--- src/rtl/vernam_decrypt_if.sv ---
`default_nettype none
// ============================================================================
// Module   : vernam_decrypt_if
// Function : KCPSM3 write bus, key input and plaintext stream of vernam_decrypt.
// Revision : 1.0
// ============================================================================
interface vernam_decrypt_if;
    logic [7:0]  port_id;
    logic [7:0]  out_port;
    logic        write_strobe;
    logic [7:0]  key_data;
    logic        key_strobe;
    logic [7:0]  plain_data;
    logic        plain_valid;
    logic        plain_ready;
    logic        overflow;
    logic [15:0] byte_count;

    modport master (
        output port_id, out_port, write_strobe, key_data, key_strobe, plain_ready,
        input  plain_data, plain_valid, overflow, byte_count
    );

    modport slave (
        input  port_id, out_port, write_strobe, key_data, key_strobe, plain_ready,
        output plain_data, plain_valid, overflow, byte_count
    );
endinterface
`default_nettype wire

--- src/rtl/vernam_decrypt.sv ---
`default_nettype none
// ============================================================================
// Module   : vernam_decrypt
// Function : Pairs buffered ciphertext and key bytes and streams their XOR.
//            Define VERNAM_DEC_LFSR_EN to replace the key FIFO with an LFSR.
// Revision : 1.0
// ============================================================================
module vernam_decrypt #(
    parameter int         DEPTH       = 4,
    parameter logic [7:0] CIPHER_PORT = 8'h04,
    parameter logic [7:0] LFSR_SEED   = 8'hA5
) (
    input  wire             clk,
    input  wire             reset_n,
    vernam_decrypt_if.slave bus
);

    localparam int AW = $clog2(DEPTH);
    localparam int CW = AW + 1;
    localparam logic [CW-1:0] c_depth = CW'(DEPTH);
    localparam logic [CW-1:0] c_one   = CW'(1);

    logic [7:0]    r_plain_data;
    logic          r_plain_valid;
    logic          r_overflow;
    logic [15:0]   r_byte_count;

    logic [7:0]    r_c_mem [DEPTH];
    logic [CW-1:0] r_c_wr;
    logic [CW-1:0] r_c_rd;
    logic [CW-1:0] r_c_count;

    logic          w_c_push_req;
    logic          w_c_push;
    logic          w_c_drop;
    logic          w_c_empty;
    logic [7:0]    w_c_head;
    logic          w_k_empty;
    logic [7:0]    w_k_head;
    logic          w_k_drop;
    logic          w_pop;

    // Pairing looks only at registered counts, so a push into an empty FIFO
    // becomes poppable one cycle later.
    assign w_pop = !w_c_empty && !w_k_empty && (!r_plain_valid || bus.plain_ready);

    assign w_c_push_req = bus.write_strobe && (bus.port_id == CIPHER_PORT);
    assign w_c_empty    = (r_c_count == '0);
    assign w_c_push     = w_c_push_req && ((r_c_count != c_depth) || w_pop);
    assign w_c_drop     = w_c_push_req && !w_c_push;
    assign w_c_head     = r_c_mem[r_c_rd[AW-1:0]];

    always_ff @(posedge clk) begin
        if (!reset_n) begin
            r_c_wr    <= '0;
            r_c_rd    <= '0;
            r_c_count <= '0;
        end else begin
            if (w_c_push) r_c_wr <= r_c_wr + c_one;
            if (w_pop)    r_c_rd <= r_c_rd + c_one;
            if (w_c_push && !w_pop)      r_c_count <= r_c_count + c_one;
            else if (!w_c_push && w_pop) r_c_count <= r_c_count - c_one;
        end
    end

    always_ff @(posedge clk) begin
        if (w_c_push) r_c_mem[r_c_wr[AW-1:0]] <= bus.out_port;
    end

`ifdef VERNAM_DEC_LFSR_EN
    localparam logic [7:0] c_lfsr_seed = (LFSR_SEED == 8'h00) ? 8'h01 : LFSR_SEED;

    logic [7:0] r_lfsr;
    logic       w_key_unused;

    assign w_key_unused = ^{bus.key_data, bus.key_strobe};

    // Galois form: shift right, fold in the tap mask when a one drops out.
    always_ff @(posedge clk) begin
        if (!reset_n) begin
            r_lfsr <= c_lfsr_seed;
        end else if (w_pop) begin
            r_lfsr <= {1'b0, r_lfsr[7:1]} ^ (r_lfsr[0] ? 8'hB8 : 8'h00);
        end
    end

    assign w_k_empty = 1'b0;
    assign w_k_head  = r_lfsr;
    assign w_k_drop  = 1'b0;
`else
    localparam logic [7:0] c_seed_unused = LFSR_SEED;

    logic [7:0]    r_k_mem [DEPTH];
    logic [CW-1:0] r_k_wr;
    logic [CW-1:0] r_k_rd;
    logic [CW-1:0] r_k_count;
    logic          w_k_push;

    assign w_k_empty = (r_k_count == '0);
    assign w_k_push  = bus.key_strobe && ((r_k_count != c_depth) || w_pop);
    assign w_k_drop  = bus.key_strobe && !w_k_push;
    assign w_k_head  = r_k_mem[r_k_rd[AW-1:0]];

    always_ff @(posedge clk) begin
        if (!reset_n) begin
            r_k_wr    <= '0;
            r_k_rd    <= '0;
            r_k_count <= '0;
        end else begin
            if (w_k_push) r_k_wr <= r_k_wr + c_one;
            if (w_pop)    r_k_rd <= r_k_rd + c_one;
            if (w_k_push && !w_pop)      r_k_count <= r_k_count + c_one;
            else if (!w_k_push && w_pop) r_k_count <= r_k_count - c_one;
        end
    end

    always_ff @(posedge clk) begin
        if (w_k_push) r_k_mem[r_k_wr[AW-1:0]] <= bus.key_data;
    end
`endif

    always_ff @(posedge clk) begin
        if (!reset_n) begin
            r_plain_data  <= 8'h00;
            r_plain_valid <= 1'b0;
            r_overflow    <= 1'b0;
            r_byte_count  <= 16'h0000;
        end else begin
            if (w_pop) begin
                r_plain_data  <= w_c_head ^ w_k_head;
                r_plain_valid <= 1'b1;
            end else if (bus.plain_ready) begin
                r_plain_valid <= 1'b0;
            end
            if (r_plain_valid && bus.plain_ready) r_byte_count <= r_byte_count + 16'd1;
            if (w_c_drop || w_k_drop)             r_overflow   <= 1'b1;
        end
    end

    assign bus.plain_data  = r_plain_data;
    assign bus.plain_valid = r_plain_valid;
    assign bus.overflow    = r_overflow;
    assign bus.byte_count  = r_byte_count;

endmodule
`default_nettype wire

--- src/flat_wrapper.sv ---
// flat-port wrapper written by rule: the top's interface ports become plain ports
module vernam_decrypt_flat 
#(
    parameter int         DEPTH       = 4,
    parameter logic [7:0] CIPHER_PORT = 8'h04,
    parameter logic [7:0] LFSR_SEED   = 8'hA5
)
  (clk, reset_n, bus_port_id, bus_out_port, bus_write_strobe, bus_key_data, bus_key_strobe, bus_plain_ready, bus_plain_data, bus_plain_valid, bus_overflow, bus_byte_count);
  vernam_decrypt_if bus_i ();
  input  wire clk;
  input  wire reset_n;
  input wire logic [$bits(bus_i.port_id)-1:0] bus_port_id;
  input wire logic [$bits(bus_i.out_port)-1:0] bus_out_port;
  input wire logic [$bits(bus_i.write_strobe)-1:0] bus_write_strobe;
  input wire logic [$bits(bus_i.key_data)-1:0] bus_key_data;
  input wire logic [$bits(bus_i.key_strobe)-1:0] bus_key_strobe;
  input wire logic [$bits(bus_i.plain_ready)-1:0] bus_plain_ready;
  output wire logic [$bits(bus_i.plain_data)-1:0] bus_plain_data;
  output wire logic [$bits(bus_i.plain_valid)-1:0] bus_plain_valid;
  output wire logic [$bits(bus_i.overflow)-1:0] bus_overflow;
  output wire logic [$bits(bus_i.byte_count)-1:0] bus_byte_count;
  assign bus_i.port_id = bus_port_id;
  assign bus_i.out_port = bus_out_port;
  assign bus_i.write_strobe = bus_write_strobe;
  assign bus_i.key_data = bus_key_data;
  assign bus_i.key_strobe = bus_key_strobe;
  assign bus_i.plain_ready = bus_plain_ready;
  assign bus_plain_data = bus_i.plain_data;
  assign bus_plain_valid = bus_i.plain_valid;
  assign bus_overflow = bus_i.overflow;
  assign bus_byte_count = bus_i.byte_count;
  vernam_decrypt #(.DEPTH(DEPTH), .CIPHER_PORT(CIPHER_PORT), .LFSR_SEED(LFSR_SEED)) u_core (.clk(clk), .reset_n(reset_n), .bus(bus_i));
endmodule
--- config.mk ---
export PLATFORM = asap7
export DESIGN_NAME = vernam_decrypt_flat
export DESIGN_NICKNAME = d
export VERILOG_FILES = /design/src/rtl/vernam_decrypt_if.sv /design/src/rtl/vernam_decrypt.sv /design/src/flat_wrapper.sv
export SDC_FILE = /design/constraint.sdc
export NUM_CORES = 1
export LEC_CHECK = 0
export ABC_AREA = 1
export BUFFER_PORTS_ARGS = -buffer_cell BUFx4_ASAP7_75t_R
export CAP_MARGIN = 20
export CELL_PAD_IN_SITES_DETAIL_PLACEMENT = 1
export CELL_PAD_IN_SITES_GLOBAL_PLACEMENT = 1
export CORE_ASPECT_RATIO = 1.25
export CORE_MARGIN = 0.5
export CORE_UTILIZATION = 50
export CORNER = TC
export CTS_BUF_LIST = BUFx16f_ASAP7_75t_R
export DETAILED_ROUTE_END_ITERATION = 6
export PLACE_DENSITY_LB_ADDON = 0.1
export SLEW_MARGIN = 20
export SYNTH_ARGS = -nofsm -noshare
export SYNTH_HDL_FRONTEND = slang
export SYNTH_SLANG_ARGS = --single-unit
--- constraint.sdc ---
# times in ps, capacitances in fF
create_clock -name clk -period 1027 [get_ports clk]
set_clock_uncertainty 5 [all_clocks]
set_input_delay 51.35 -clock clk [delete_from_list [all_inputs] [get_ports clk]]
set_output_delay 51.35 -clock clk [all_outputs]
set_load 1 [all_outputs]
==> summary.txt, run 1 <==
Global route
  – Maximum number of pins on one net before global-route repair: 34
  – Gr usage total: roughly 9.9%
  – Leftover overflow at the end of global routing: 0
  – First-pass GRT wire length: about 2200 µm
  – Vias in the first global route: between 4000 and 5000

CTS
  – Buffer levels on the longest clock path: 2
  – Worst skew pair latency: between 50 and 60 ps
  – Library cell used as clock root buffer: BUFx16f_ASAP7_75t_R
  – Post-CTS resize count: 0
  – Postcts setup bufs: 0
  – Register clock-pin slew on the reported worst setup and hold paths: 16 ps
  – Sink count of the clock tree: around 110
  – CTS Buf Count: 9
  – TritonCTS clock tree: built
  – Number of levels in the clock H-tree: 3
  – Number of hold buffers added after CTS: 0

Die
  – Area enclosed by the die boundary: approximately 170 µm²
  – Die height: between 10 and 15 µm
  – Starting utilization of the core area: 50.40%
  – Die X: 11.84 µm
  – Core footprint: approximately 150 µm²
  – Std-Cell Rows: 50
  – Top-Level Pins: 55

Setup path
  – Minimum setup slack among reg-to-reg paths: ~600 ps
  – Slowest CP cell: DFFHQNx1_ASAP7_75t_R
  – Endpoint type of the worst setup path: flop
  – Critical Path RT: about 1100 ps
  – Worst stage delay on the critical path: around 75 ps
  – Start-to-end type of the worst setup path: reg -> reg
  – Worst path cell trace: AND3x1, AO21x2, NOR2x2, INVx2, AND3x1, FAx1, INVx1, AND3x1, AOI21x1, AND2x2, NOR2x1
  – Most Frequent Cell on Critical Path: AND3x1_ASAP7_75t_R
  – Worst path arrival time: around 460 ps
  – Startpoint of the worst register-to-register path: u_core.r_k_count[0]
  – Dominant delay contributor by cell family on the critical path: simple AND/OR/NAND/NOR gates
  – Number of buffer and inverter stages on the critical path: 2
  – Worst reg2reg path depth: 11
  – Highest fanout seen on the critical path: 15
  – Type of origin of the critical path: flop
  – R2R Path End: u_core.r_k_count[2]

Layout
  – Fraction of final layout cells with drive strength greater than 1: approximately a fifth
  – Nets: 670
  – Growth of design area from synthesis to finish: 14.09%
  – # diodes: 0
  – Final core utilization: between 50% and 60%
  – Finished layout cell area: about 84 µm²

Power
  – Sequential cell fraction of total power: 42.3%
  – Switching power total: between 0.1 and 0.15 mW
  – Power Dens Cells: just under 6000 nW/µm²
  – Leakage power: 78.87 nW
  – Switching power as a share of total power: a little under a third
  – Cell Int Power: approximately 0.34 mW
  – Clock share of power: between 20% and 30%
  – Total power: between 0.4 and 0.5 mW
  – Comb power frac: 31.9%
  – Peak ir drop on the vdd network: between 2000 and 2500 µV

STA
  – Final Hold Fails: 0
  – Maximum clock frequency: between 2000 and 2500 MHz
  – Worst slack on hold paths: around 28 ps
  – Period Utilization, post-route: between 40 and 50%
  – Final setup fails: 0
  – Max transition margin: between 50 and 60%
  – Accumulated negative setup slack: 0 ps
  – Post-route minimum period: 424.2 ps
  – Final max-slew violation count: 0
  – Worst Tran Pin Value: approximately 130 ps
  – Setup repair after global routing missed its margin: false

Synth
  – Syn Nets: about 630
  – Summed instance area of the synthesized netlist: between 70 and 80 µm²
  – Sequential area share after synthesis: 42.86%
  – Yosys cell types: 27
  – Average size of a mapped cell: ~0.12 µm²
  – Flip-flop and latch count after synthesis: about 110
  – Post-Synthesis Cells: 596
  – Number of synthesis warnings: 1

Worst hold path
  – Class of the tightest hold or removal check: in -> reg
  – Sink of the worst hold path: u_core.r_k_mem[0][3]
  – Hold_sp: bus_key_data[3]
  – Number of instances on the worst hold path: 2

Detailed routing
  – M3 layer wire length in the routed design: 723 µm
  – Final wirelength: ~1300 µm
  – Total routed wire length on the M2 layer: between 500 and 600 µm
  – Routed wire length on M4: 62 µm
  – Post-DRT Antenna Nets: 0
  – Number of remaining DRC errors: 0
  – DR iter-0 viols: 74
  – Average detailed-routed wire length per instance: around 1.8 µm
  – First-pass iteration count of the detailed router: 3
  – Top Layer Used: M5
  – Ratio of routed vias to standard cells: ~6.4
  – Total via count after detailed routing: between 4000 and 5000

Placed design
  – Instance area after placement: 79.85 µm²
  – Port Buffer Count: 54
  – Placer Congestion: roughly 0.52
  – HPWL Detailed: just under 1000 µm

Flow run
  – Number of max-cap violations: 0

Run status
  – Status: completed
## logic make-up (layout without fill, tap and decap cells)
family / count (synthesis) / in the layout / synth area share, %
buffers and inverters: 115 / 163 / 8.413
AO/OA/AOI/OAI: 175 / 175 / 22.04
AND/OR/NAND/NOR: 188 / 188 / 24.38
adder cells (fa/ha/maj): 2 / 2 / 0.5556
flip-flops: 108 / 108 / 42.86
XOR/XNOR: 8 / 8 / 1.746
## layout by cell type (no fill, tap or decap), types with 8 or more instances in the layout
master,synthesis,routed
AO21x1_ASAP7_75t_R,129,129
DFFHQNx1_ASAP7_75t_R,108,108
NOR2x1_ASAP7_75t_R,91,91
INVx1_ASAP7_75t_R,90,90
BUFx4_ASAP7_75t_R,0,54
NAND2x1_ASAP7_75t_R,34,34
OA21x2_ASAP7_75t_R,26,26
AND3x1_ASAP7_75t_R,22,22
BUFx16f_ASAP7_75t_R,0,11
OR3x1_ASAP7_75t_R,10,10
AND2x2_ASAP7_75t_R,9,9
XNOR2x2_ASAP7_75t_R,8,8
## power by group through the flow
stage | Clock, mW | Sequential [mW] | Combinational, mW
2_1_floorplan | 0 | 0.204 | 0.143
3_3_place_gp | 0 | 0.210 | 0.154
3_5_place_dp | 0 | 0.211 | 0.156
4_1_cts | 0.128 | 0.207 | 0.157
5_1_grt | 0.131 | 0.209 | 0.164
6_report | 0.127 | 0.207 | 0.156
## registers in the layout, indices dropped and copies added (netlist names), named ones only
signal	flops
u_core.r_c_rd	2
u_core.bus.plain_data	8
u_core.bus.plain_valid	1
u_core.r_k_mem	32
u_core.r_c_mem	32
u_core.r_k_wr	2
u_core.r_c_count	3
u_core.bus.byte_count	16
u_core.r_k_count	3
u_core.r_c_wr	2
u_core.r_k_rd	2
u_core.bus.overflow	1
## layer usage
layer  track usage, %  vias to the layer above
M5              2.427                        0
M6                  0                        0
M3              21.56                      133
M7                  0                        -
M1                  -                     1981
M4              1.874                       35
M2              21.89                     2638
## worst register-to-register path: stages, from the launching register on
cell,delay [ps]
DFFHQNx1_ASAP7_75t_R,75
AND3x1_ASAP7_75t_R,36
AO21x2_ASAP7_75t_R,29
NOR2x2_ASAP7_75t_R,35
INVx2_ASAP7_75t_R,43
AND3x1_ASAP7_75t_R,59
FAx1_ASAP7_75t_R,36
INVx1_ASAP7_75t_R,17
AND3x1_ASAP7_75t_R,29
AOI21x1_ASAP7_75t_R,14
AND2x2_ASAP7_75t_R,25
NOR2x1_ASAP7_75t_R,11
## how the worst max path moves through the flow
stage	startpoint	end	slack, ps	depth (start not counted)
after global placement	u_core.r_k_count[0]	u_core.r_k_count[2]	610	11
after CTS	u_core.r_k_count[0]	u_core.r_k_count[2]	602	11
after detailed placement	u_core.r_k_count[0]	u_core.r_k_count[2]	598	11
after floorplan	u_core.r_k_count[0]	u_core.r_k_count[2]	674	12
final	u_core.r_k_count[0]	u_core.r_k_count[2]	603	11
after global routing	u_core.r_k_count[0]	u_core.r_k_count[2]	585	11
## cell usage after synthesis
cell,n,share of area (%)
AO21x1_ASAP7_75t_R,129,15
DFFHQNx1_ASAP7_75t_R,108,43
NOR2x1_ASAP7_75t_R,91,11
INVx1_ASAP7_75t_R,90,5.4
NAND2x1_ASAP7_75t_R,34,4.0
OA21x2_ASAP7_75t_R,26,3.6
AND3x1_ASAP7_75t_R,22,2.6
BUFx2_ASAP7_75t_R,15,1.5
OR3x1_ASAP7_75t_R,10,1.2
AND2x2_ASAP7_75t_R,9,1.1
XNOR2x2_ASAP7_75t_R,8,1.7
AOI21x1_ASAP7_75t_R,6,0.95
BUFx6f_ASAP7_75t_R,6,1.2
OAI21x1_ASAP7_75t_R,6,0.95
AO21x2_ASAP7_75t_R,5,0.69
AND2x4_ASAP7_75t_R,4,0.79
NAND2x2_ASAP7_75t_R,4,0.79
NOR2x2_ASAP7_75t_R,4,0.79
NOR3x1_ASAP7_75t_R,4,0.87
NAND3x1_ASAP7_75t_R,3,0.65
OA211x2_ASAP7_75t_R,3,0.48
AND5x1_ASAP7_75t_R,2,0.32
FAx1_ASAP7_75t_R,2,0.56
INVx2_ASAP7_75t_R,2,0.16
BUFx3_ASAP7_75t_R,1,0.12
INVx3_ASAP7_75t_R,1,0.099
NAND3x2_ASAP7_75t_R,1,0.40
## final cells by class
class                      instances  area (µm²)
clock buffer                      11       3.528
clock inverter                     5      0.4520
fill                            1084       61.97
inverter                          93       4.126
multi-input combinational        373       35.81
sequential                       108       31.49
tap                              100       2.916
timing repair buffer              54       5.511
## metrics by stage
stage          setup WS [ps]  std cells
2_1_floorplan          673.7        596
3_3_place_gp           609.8        728
3_5_place_dp           597.6        728
4_1_cts                602.1        744
5_1_grt                584.5        744
6_report               602.8        744
No activity file was read; power rests on OpenSTA's default activity.
==> inputs of run 2 (changes only) <==
--- a/config.mk
+++ b/config.mk
@@ -5,14 +5,14 @@
 export SDC_FILE = /design/constraint.sdc
 export NUM_CORES = 1
 export LEC_CHECK = 0
-export ABC_AREA = 1
+export ABC_AREA = 0
 export BUFFER_PORTS_ARGS = -buffer_cell BUFx4_ASAP7_75t_R
 export CAP_MARGIN = 20
 export CELL_PAD_IN_SITES_DETAIL_PLACEMENT = 1
 export CELL_PAD_IN_SITES_GLOBAL_PLACEMENT = 1
 export CORE_ASPECT_RATIO = 1.25
 export CORE_MARGIN = 0.5
-export CORE_UTILIZATION = 50
+export CORE_UTILIZATION = 47
 export CORNER = TC
 export CTS_BUF_LIST = BUFx16f_ASAP7_75t_R
 export DETAILED_ROUTE_END_ITERATION = 6
==> constraint.sdc (replaced) <==
# times in ps, capacitances in fF
create_clock -name clk -period 440 [get_ports clk]
set_clock_uncertainty 5 [all_clocks]
set_input_delay 22 -clock clk [delete_from_list [all_inputs] [get_ports clk]]
set_output_delay 22 -clock clk [all_outputs]
set_load 1 [all_outputs]
==> run 2 against run 1 <==
  * Final area rose by 0.75%
  * Cell count shrank 1.6%
  * First-iteration DRC count is 14% higher
  * Clock power rose by 120%
  * Largest cell class unchanged
  * Largest power group unchanged
  * Sequential share of layout area fell by 0.28 points
  * Register-to-register slack worse by 520 ps
  * Area after synthesis is 0.81% higher
==> summary.txt, run 2 <==
Run status
  – Status: completed

CTS
  – Postcts setup bufs: 0 (unchanged)
  – Number of levels in the clock H-tree: 3 (unchanged)
  – Library cell used as clock root buffer: BUFx16f_ASAP7_75t_R
  – Buffer levels on the longest clock path: 2 (unchanged)
  – CTS Buf Count: 9 (unchanged)
  – Worst skew pair latency: 50 ps (about the same)
  – TritonCTS clock tree: built
  – Register clock-pin slew on the reported worst setup and hold paths: 14 ps (-2 ps)
  – Sink count of the clock tree: 108 (unchanged)

Power
  – Leakage power: 82.29 nW (+4.3%)
  – Power Dens Cells: 13600 nW/µm² (+130%)
  – Total power: 1.148 mW (+130%)
  – Peak ir drop on the vdd network: 7290 µV (+210%)

STA
  – Maximum clock frequency: 2769 MHz (+17%)
  – Worst slack on hold paths: 2.072 ps (-25.46 ps)
  – Period Utilization, post-route: 82.06% (+41 points)
  – Final max-slew violation count: 0 (unchanged)
  – Worst Tran Pin Value: 162.3 ps (+28.95 ps)
  – Final setup fails: 0 (unchanged)
  – Accumulated negative setup slack: 0 ps (unchanged)
  – Worst-case setup margin in the final layout: 78.92 ps (-523.9 ps)
  – Max transition margin: 49.28% (-9.0 points)
  – Final Hold Fails: 0 (unchanged)
  – Setup repair after global routing missed its margin: false
  – Post-route minimum period: 361.1 ps (-63.13 ps)

Setup path
  – Worst path cell trace: AND3x1, OA211x2, OR3x1, INVx1, FAx1, INVx1, OR4x1, AOI21x1, OA21x2
  – R2R Path End: u_core.r_c_count[2]
  – Number of buffer and inverter stages on the critical path: 2 (unchanged)
  – Minimum setup slack among reg-to-reg paths: 79 ps (-524 ps)
  – Worst stage delay on the critical path: 78 ps (+3 ps)
  – Type of origin of the critical path: flop
  – Startpoint of the worst register-to-register path: u_core.r_k_count[2]
  – Highest fanout seen on the critical path: 9 (-6)
  – Worst path arrival time: 391 ps (-65 ps)
  – Logic depth of the worst path, buffers included: 9 (-2)
  – Endpoint type of the worst setup path: flop
  – Slowest CP cell: DFFHQNx1_ASAP7_75t_R
  – Critical Path RT: 470 ps (-588 ps)
  – Dominant delay contributor by cell family on the critical path: simple AND/OR/NAND/NOR gates
  – Worst reg2reg path depth: 9 (-2)
  – Most Frequent Cell on Critical Path: INVx1_ASAP7_75t_R
  – Start-to-end type of the worst setup path: reg -> reg

Detailed routing
  – Final wirelength: 1257 µm (-6.1%)
  – Number of remaining DRC errors: 0 (unchanged)
  – First-pass iteration count of the detailed router: 3 (unchanged)
  – Post-DRT Antenna Nets: 0 (unchanged)
  – Ratio of routed vias to standard cells: 6.396 (-0.59%)
  – Average detailed-routed wire length per instance: 1.717 µm (-4.6%)
  – DR iter-0 viols: 84 (+14%)
  – Total via count after detailed routing: 4682 (-2.2%)

Synth
  – Post-Synthesis Cells: 576 (-3.4%)
  – Main area contributors after synthesis: DFFHQNx1_ASAP7_75t_R, NAND2x1_ASAP7_75t_R, OA21x2_ASAP7_75t_R
  – Most common flop cell mapped by yosys: DFFHQNx1_ASAP7_75t_R
  – Async set-reset flop share out of synthesis: 0% (unchanged)
  – Yosys cell types: 28 (+3.7%)
  – Area fraction of the dominant cell type after synthesis: 42.51% (-0.35 points)
  – Sequential area share after synthesis: 42.51% (-0.35 points)
  – Syn Nets: 607 (-3.2%)
  – Most instantiated library cell after synthesis: DFFHQNx1_ASAP7_75t_R
  – Number of synthesis warnings: 1 (unchanged)
  – Post-synthesis cell type with the largest combined area: DFFHQNx1_ASAP7_75t_R
  – Summed instance area of the synthesized netlist: 74.08 µm² (+0.81%)
  – Cell types with the highest counts after synthesis: DFFHQNx1_ASAP7_75t_R, NAND2x1_ASAP7_75t_R, INVx1_ASAP7_75t_R, OA21x2_ASAP7_75t_R, AO21x1_ASAP7_75t_R
  – Average size of a mapped cell: 0.1286 µm² (+4.3%)
  – Flip-flop and latch count after synthesis: 108 (unchanged)

Global route
  – Vias in the first global route: 4795 (-0.46%)
  – Gr usage total: 8.790% (-1.1 points)
  – Leftover overflow at the end of global routing: 0 (unchanged)
  – Maximum number of pins on one net before global-route repair: 43 (+26%)
  – First-pass GRT wire length: 2117 µm (-3.7%)

Die
  – Die height: 15.04 µm (+3.3%)
  – Area enclosed by the die boundary: 183.9 µm² (+6.7%)
  – Starting utilization of the core area: 48.13% (-2.3 points)
  – Top-Level Pins: 55 (unchanged)
  – Die X: 12.23 µm (+3.3%)
  – Std-Cell Rows: 51 (+2.0%)
  – Core footprint: 153.9 µm² (+5.6%)

Placed design
  – DP Worst Slack: 80.84 ps (-516.7 ps)
  – Placer Congestion: 0.5053 (-3.6%)
  – HPWL Detailed: 890.1 µm (-8.0%)
  – Port Buffer Count: 54 (unchanged)

Layout
  – # diodes: 0 (unchanged)
  – Most used cells in the layout excluding fill and tap cells: DFFHQNx1_ASAP7_75t_R, NAND2x1_ASAP7_75t_R, INVx1_ASAP7_75t_R
  – Nets: 656 (-2.1%)
  – Fraction of final layout cells with drive strength greater than 1: 33.81% (+13 points)
  – Growth of design area from synthesis to finish: 14.01% (about the same)
  – Filler Cell Count: 1079 (-0.46%)
  – Commonest non-fill, non-tap cell in the layout: DFFHQNx1_ASAP7_75t_R

Flow run
  – Number of max-cap violations: 0 (unchanged)

Worst hold path
  – Hold_sp: bus_out_port[6]
  – Sink of the worst hold path: u_core.r_c_mem[0][6]
  – Number of instances on the worst hold path: 2 (unchanged)
  – Class of the tightest hold or removal check: in -> reg
-- run 2: cell types whose count changed in the layout (fill, tap and decap cells not counted), moves of 8 or more --
| cell | change |
|---|---|
| BUFx2_ASAP7_75t_R | +13 |
| AO21x1_ASAP7_75t_R | -78 |
| OA21x2_ASAP7_75t_R | +27 |
| AND2x2_ASAP7_75t_R | +8 |
| INVx1_ASAP7_75t_R | -16 |
| NOR2x1_ASAP7_75t_R | -57 |
| XOR2x2_ASAP7_75t_R | +10 |
| OR2x2_ASAP7_75t_R | +8 |
| OA211x2_ASAP7_75t_R | +26 |
| NAND2x1_ASAP7_75t_R | +47 |
| OR4x1_ASAP7_75t_R | +17 |
-- run 2: cells by family after synthesis --
kind of cell	synth area share [%]
buf+inv	8.837
fa+ha+maj	0.5511
flops	42.51
xor+xnor	4.113
simple gates	23.87
compound gates	20.11
-- run 2: cell type report --
class                      instances  area, µm²  area share, %
clock inverter                     6     0.7436         0.8804
inverter                          73      3.193          3.780
tap                              102      2.974          3.521
multi-input combinational        362      36.04          42.67
clock buffer                      10      3.208          3.798
sequential                       108      31.49          37.29
timing repair buffer              71      6.809          8.061
-- run 2: metal layers --
metal | global-route usage (%) | wire [µm] | vias up | part of all wire [%]
M7 | 0 | 0 | - | 0
M6 | 0 | 0 | 0 | 0
M5 | 2.970 | 36 | 0 | 2.9
M4 | 2.022 | 52 | 37 | 4.1
M3 | 19.17 | 666 | 130 | 53
M2 | 18.36 | 502 | 2536 | 40
M1 | - | - | 1979 | -
-- run 2: repair_timing --
action / 4_1_cts / 5_1_grt
setup endpoints to repair: 0 / 0
hold buffers: 13 / 0
resized for setup: 0 / 0
endpoints found under the hold margin: 43 / 0
-- run 2: power by group --
part / internal (mW) / total, mW / switching, mW
registers: 0.420 / 0.484 / 0.0644
clock network: 0.163 / 0.281 / 0.118
logic: 0.226 / 0.383 / 0.157
-- run 2: how the worst max path moves through the flow --
stage	startpoint	end	slack [ps]
6_report	u_core.r_k_count[2]	u_core.r_c_count[2]	79
5_1_grt	u_core.r_k_count[1]	u_core.r_c_count[2]	72
4_1_cts	u_core.r_k_count[1]	u_core.r_c_count[2]	81
3_5_place_dp	u_core.r_k_count[1]	u_core.r_c_count[2]	81
3_3_place_gp	bus_port_id[5]	u_core.r_c_mem[3][6]	86
2_1_floorplan	u_core.r_k_count[0]	u_core.r_k_count[2]	42
-- run 2: worst reg2reg max path, stage delays in order, from the launching register on --
cell and delay (ps):
DFFHQNx1_ASAP7_75t_R 78, AND3x1_ASAP7_75t_R 41, OA211x2_ASAP7_75t_R 43, OR3x1_ASAP7_75t_R 34, INVx1_ASAP7_75t_R 21, FAx1_ASAP7_75t_R 25, INVx1_ASAP7_75t_R 21, OR4x1_ASAP7_75t_R 42
AOI21x1_ASAP7_75t_R 14, OA21x2_ASAP7_75t_R 23
-- run 2: stage by stage --
| step | area, µm² | utilization, % | cells |
|---|---|---|---|
| 2_1_floorplan | 74.08 | - | 576 |
| 6_report | 84.46 | 54.87 | 732 |
| 4_1_cts | 84.46 | 54.87 | 732 |
| 3_3_place_gp | 79.56 | 51.69 | 703 |
| 3_5_place_dp | 79.56 | 51.69 | 703 |
| 5_1_grt | 84.46 | 54.87 | 732 |
==> inputs of run 3 (changes only) <==
--- a/config.mk
+++ b/config.mk
@@ -12,7 +12,7 @@
 export CELL_PAD_IN_SITES_GLOBAL_PLACEMENT = 1
 export CORE_ASPECT_RATIO = 1.25
 export CORE_MARGIN = 0.5
-export CORE_UTILIZATION = 47
+export CORE_UTILIZATION = 43
 export CORNER = TC
 export CTS_BUF_LIST = BUFx16f_ASAP7_75t_R
 export DETAILED_ROUTE_END_ITERATION = 6
==> constraint.sdc (replaced) <==
# times in ps, capacitances in fF
create_clock -name clk -period 295 [get_ports clk]
set_clock_uncertainty 5 [all_clocks]
set_input_delay 14.75 -clock clk [delete_from_list [all_inputs] [get_ports clk]]
set_output_delay 14.75 -clock clk [all_outputs]
set_load 1 [all_outputs]
==> run 3 against run 2 <==
  * The flow now finishes with violations (setup timing)
  * Utilization decreased by 2.2 points
  * First-iteration DRC count increased by 30%
  * Flip-flop and latch count unchanged
  * Non-clock buffer count increased by 47
==> summary.txt, run 3 (synthesis results as in run 2) <==
Run status
  – Status: finished, violations left
  – Violated checks: setup timing

Global route
  – Gr usage total: 8.754% (-0.036 points)
  – Leftover overflow at the end of global routing: 0 (unchanged)
  – Maximum number of pins on one net before global-route repair: 43 (unchanged)
  – Vias in the first global route: 5200 (+8.4%)
  – First-pass GRT wire length: 2273 µm (+7.4%)

CTS
  – Buffer levels on the longest clock path: 2 (unchanged)
  – Worst skew pair latency: 48 ps (-2 ps)
  – CTS Buf Count: 9 (unchanged)
  – Library cell used as clock root buffer: BUFx16f_ASAP7_75t_R
  – TritonCTS clock tree: built
  – Number of levels in the clock H-tree: 3 (unchanged)
  – Sink count of the clock tree: 108 (unchanged)
  – Register clock-pin slew on the reported worst setup and hold paths: 14 ps (about the same)

Setup path
  – Endpoint type of the worst setup path: flop
  – Minimum setup slack among reg-to-reg paths: -11 ps (-90 ps)
  – Worst path cell trace: AND3x1, OA211x2, OR3x1, INVx2, FAx1, INVx1, OR4x1, AOI21x1, OA21x2
  – Slowest CP cell: DFFHQNx1_ASAP7_75t_R
  – Dominant delay contributor by cell family on the critical path: simple AND/OR/NAND/NOR gates
  – Number of buffer and inverter stages on the critical path: 2 (unchanged)
  – Start-to-end type of the worst setup path: reg -> reg
  – Startpoint of the most critical setup path: u_core.r_k_count[1]
  – Highest fanout seen on the critical path: 4 (-5)
  – Type of origin of the critical path: flop
  – Critical Path RT: 325 ps (-145 ps)
  – Worst stage delay on the critical path: 65 ps (-13 ps)
  – Worst path arrival time: 336 ps (-55 ps)
  – Worst reg2reg path depth: 9 (unchanged)
  – Startpoint of the worst register-to-register path: u_core.r_k_count[1]
  – R2R Path End: u_core.r_c_count[2]

Layout
  – Commonest non-fill, non-tap cell in the layout: DFFHQNx1_ASAP7_75t_R
  – # diodes: 0 (unchanged)
  – Nets: 703 (+7.2%)
  – Most used cells in the layout excluding fill and tap cells: DFFHQNx1_ASAP7_75t_R, NAND2x1_ASAP7_75t_R, INVx1_ASAP7_75t_R
  – Fraction of final layout cells with drive strength greater than 1: 39.20% (+5.4 points)
  – Growth of design area from synthesis to finish: 20.88%
  – Finished layout cell area: 89.55 µm² (+6.0%)

Power
  – Total power: 1.780 mW (+55%)
  – Power Dens Cells: 19870 nW/µm² (+46%)
  – Leakage power: 92.79 nW (+13%)
  – Peak ir drop on the vdd network: 6651 µV (-8.8%)

STA
  – Accumulated negative setup slack: -17.37 ps (-17.37 ps)
  – Max transition margin: 73.78% (+24 points)
  – Final setup fails: 2 (+2)
  – Setup repair after global routing missed its margin: true
  – Final max-slew violation count: 0 (unchanged)
  – Maximum clock frequency: 3270 MHz (+18%)
  – Worst-case setup margin in the final layout: -10.82 ps (-89.73 ps)
  – Final Hold Fails: 0 (unchanged)
  – Worst Tran Pin Value: 83.92 ps (-78.38 ps)
  – Post-route minimum period: 305.8 ps (-55.27 ps)
  – Period Utilization, post-route: 103.7% (+22 points)

Worst hold path
  – Number of instances on the worst hold path: 3 (+1)
  – Class of the tightest hold or removal check: in -> reg
  – Sink of the worst hold path: u_core.bus.plain_valid
  – Hold_sp: bus_plain_ready

Placed design
  – HPWL Detailed: 951.5 µm (+6.9%)
  – Instance area after placement: 83.89 µm² (+5.4%)
  – Port Buffer Count: 54 (unchanged)
  – DP Worst Slack: -22.91 ps (-103.7 ps)
  – Placer Congestion: 0.5245 (+3.8%)

Detailed routing
  – Ratio of routed vias to standard cells: 6.259 (-2.1%)
  – Final wirelength: 1335 µm (+6.2%)
  – Total routed wire length on the M2 layer: 539 µm (+7.4%)
  – Routed wire length on M4: 54 µm (+3.8%)
  – First-pass iteration count of the detailed router: 2 (-1)
  – Post-DRT Antenna Nets: 0 (unchanged)
  – Number of remaining DRC errors: 0 (unchanged)
  – Average detailed-routed wire length per instance: 1.703 µm (-0.84%)
  – M3 layer wire length in the routed design: 708 µm (+6.3%)
  – DR iter-0 viols: 109 (+30%)
  – Total via count after detailed routing: 4907 (+4.8%)

Die
  – Top-Level Pins: 55 (unchanged)
  – Area enclosed by the die boundary: 199.7 µm² (+8.6%)
  – Std-Cell Rows: 54 (+5.9%)
  – Core footprint: 170.1 µm² (+10%)
  – Starting utilization of the core area: 43.56% (-4.6 points)
  – Die X: 12.74 µm (+4.2%)
  – Die height: 15.67 µm (+4.2%)

Flow run
  – Number of max-cap violations: 0 (unchanged)
run 3: cell count changes in the layout (fill, tap and decap cells not counted), moves of 2 or more:
cell,change
INVx1_ASAP7_75t_R,-2
BUFx2_ASAP7_75t_R,+3
INVx3_ASAP7_75t_R,+2
BUFx3_ASAP7_75t_R,+35
BUFx6f_ASAP7_75t_R,+8
run 3: through the flow:
stage                     util [%]  std cells  hold WS, ps
after floorplan                  -        576        17.95
after global placement       49.33        750        45.32
after detailed placement     49.33        750        45.56
after CTS                    52.64        784        2.438
after global routing         52.66        784        2.111
final                        52.66        784        4.921
run 3: worst max-delay path by stage:
stage | end | depth (start not counted) | slack (ps)
floorplan | u_core.r_k_count[2] | 10 | -69
global placement | u_core.r_c_count[2] | 10 | -19
detailed placement | u_core.r_c_count[2] | 10 | -23
CTS | u_core.r_c_count[2] | 9 | -10
global route | u_core.r_c_count[2] | 9 | -20
finish | u_core.r_c_count[2] | 9 | -11
run 3: area by class of cell:
cell class | count | area, µm²
clock inverter | 5 | 0.9185
tap | 108 | 3.149
clock buffer | 10 | 3.208
sequential | 108 | 31.51
timing repair buffer | 118 | 11.37
multi-input combinational | 362 | 36.19
fill | 1161 | 80.51
inverter | 73 | 3.208
run 3: power by group:
| group | internal [mW] | total (mW) | switching [mW] |
|---|---|---|---|
| combinational | 0.386 | 0.654 | 0.268 |
| clock | 0.243 | 0.421 | 0.177 |
| sequential | 0.626 | 0.706 | 0.0793 |
| total | 1.26 | 1.78 | 0.524 |
run 3: per-layer routing:
metal / vias up / share of wire [%] / GRT usage (%)
M6: 0 / 0 / 0
M7: - / 0 / 0
M4: 34 / 4.0 / 1.837
M2: 2679 / 40 / 18.34
M3: 121 / 53 / 19.42
M5: 2 / 2.4 / 2.700
M1: 2071 / - / -
run 3: what timing repair did:
item                                    in CTS  in global routing
pin swaps                                   12                  1
hold buffers                                16                  0
endpoints found under the hold margin       64                  0
gates resized for setup                      2                  1
endpoints found under the setup margin       2                  5
setup buffers                                3                  0
run 3: worst min-delay path, cell delays in order:
cell,delay (ps)
BUFx4_ASAP7_75t_R,21
NOR2x1_ASAP7_75t_R,11
OA21x2_ASAP7_75t_R,23
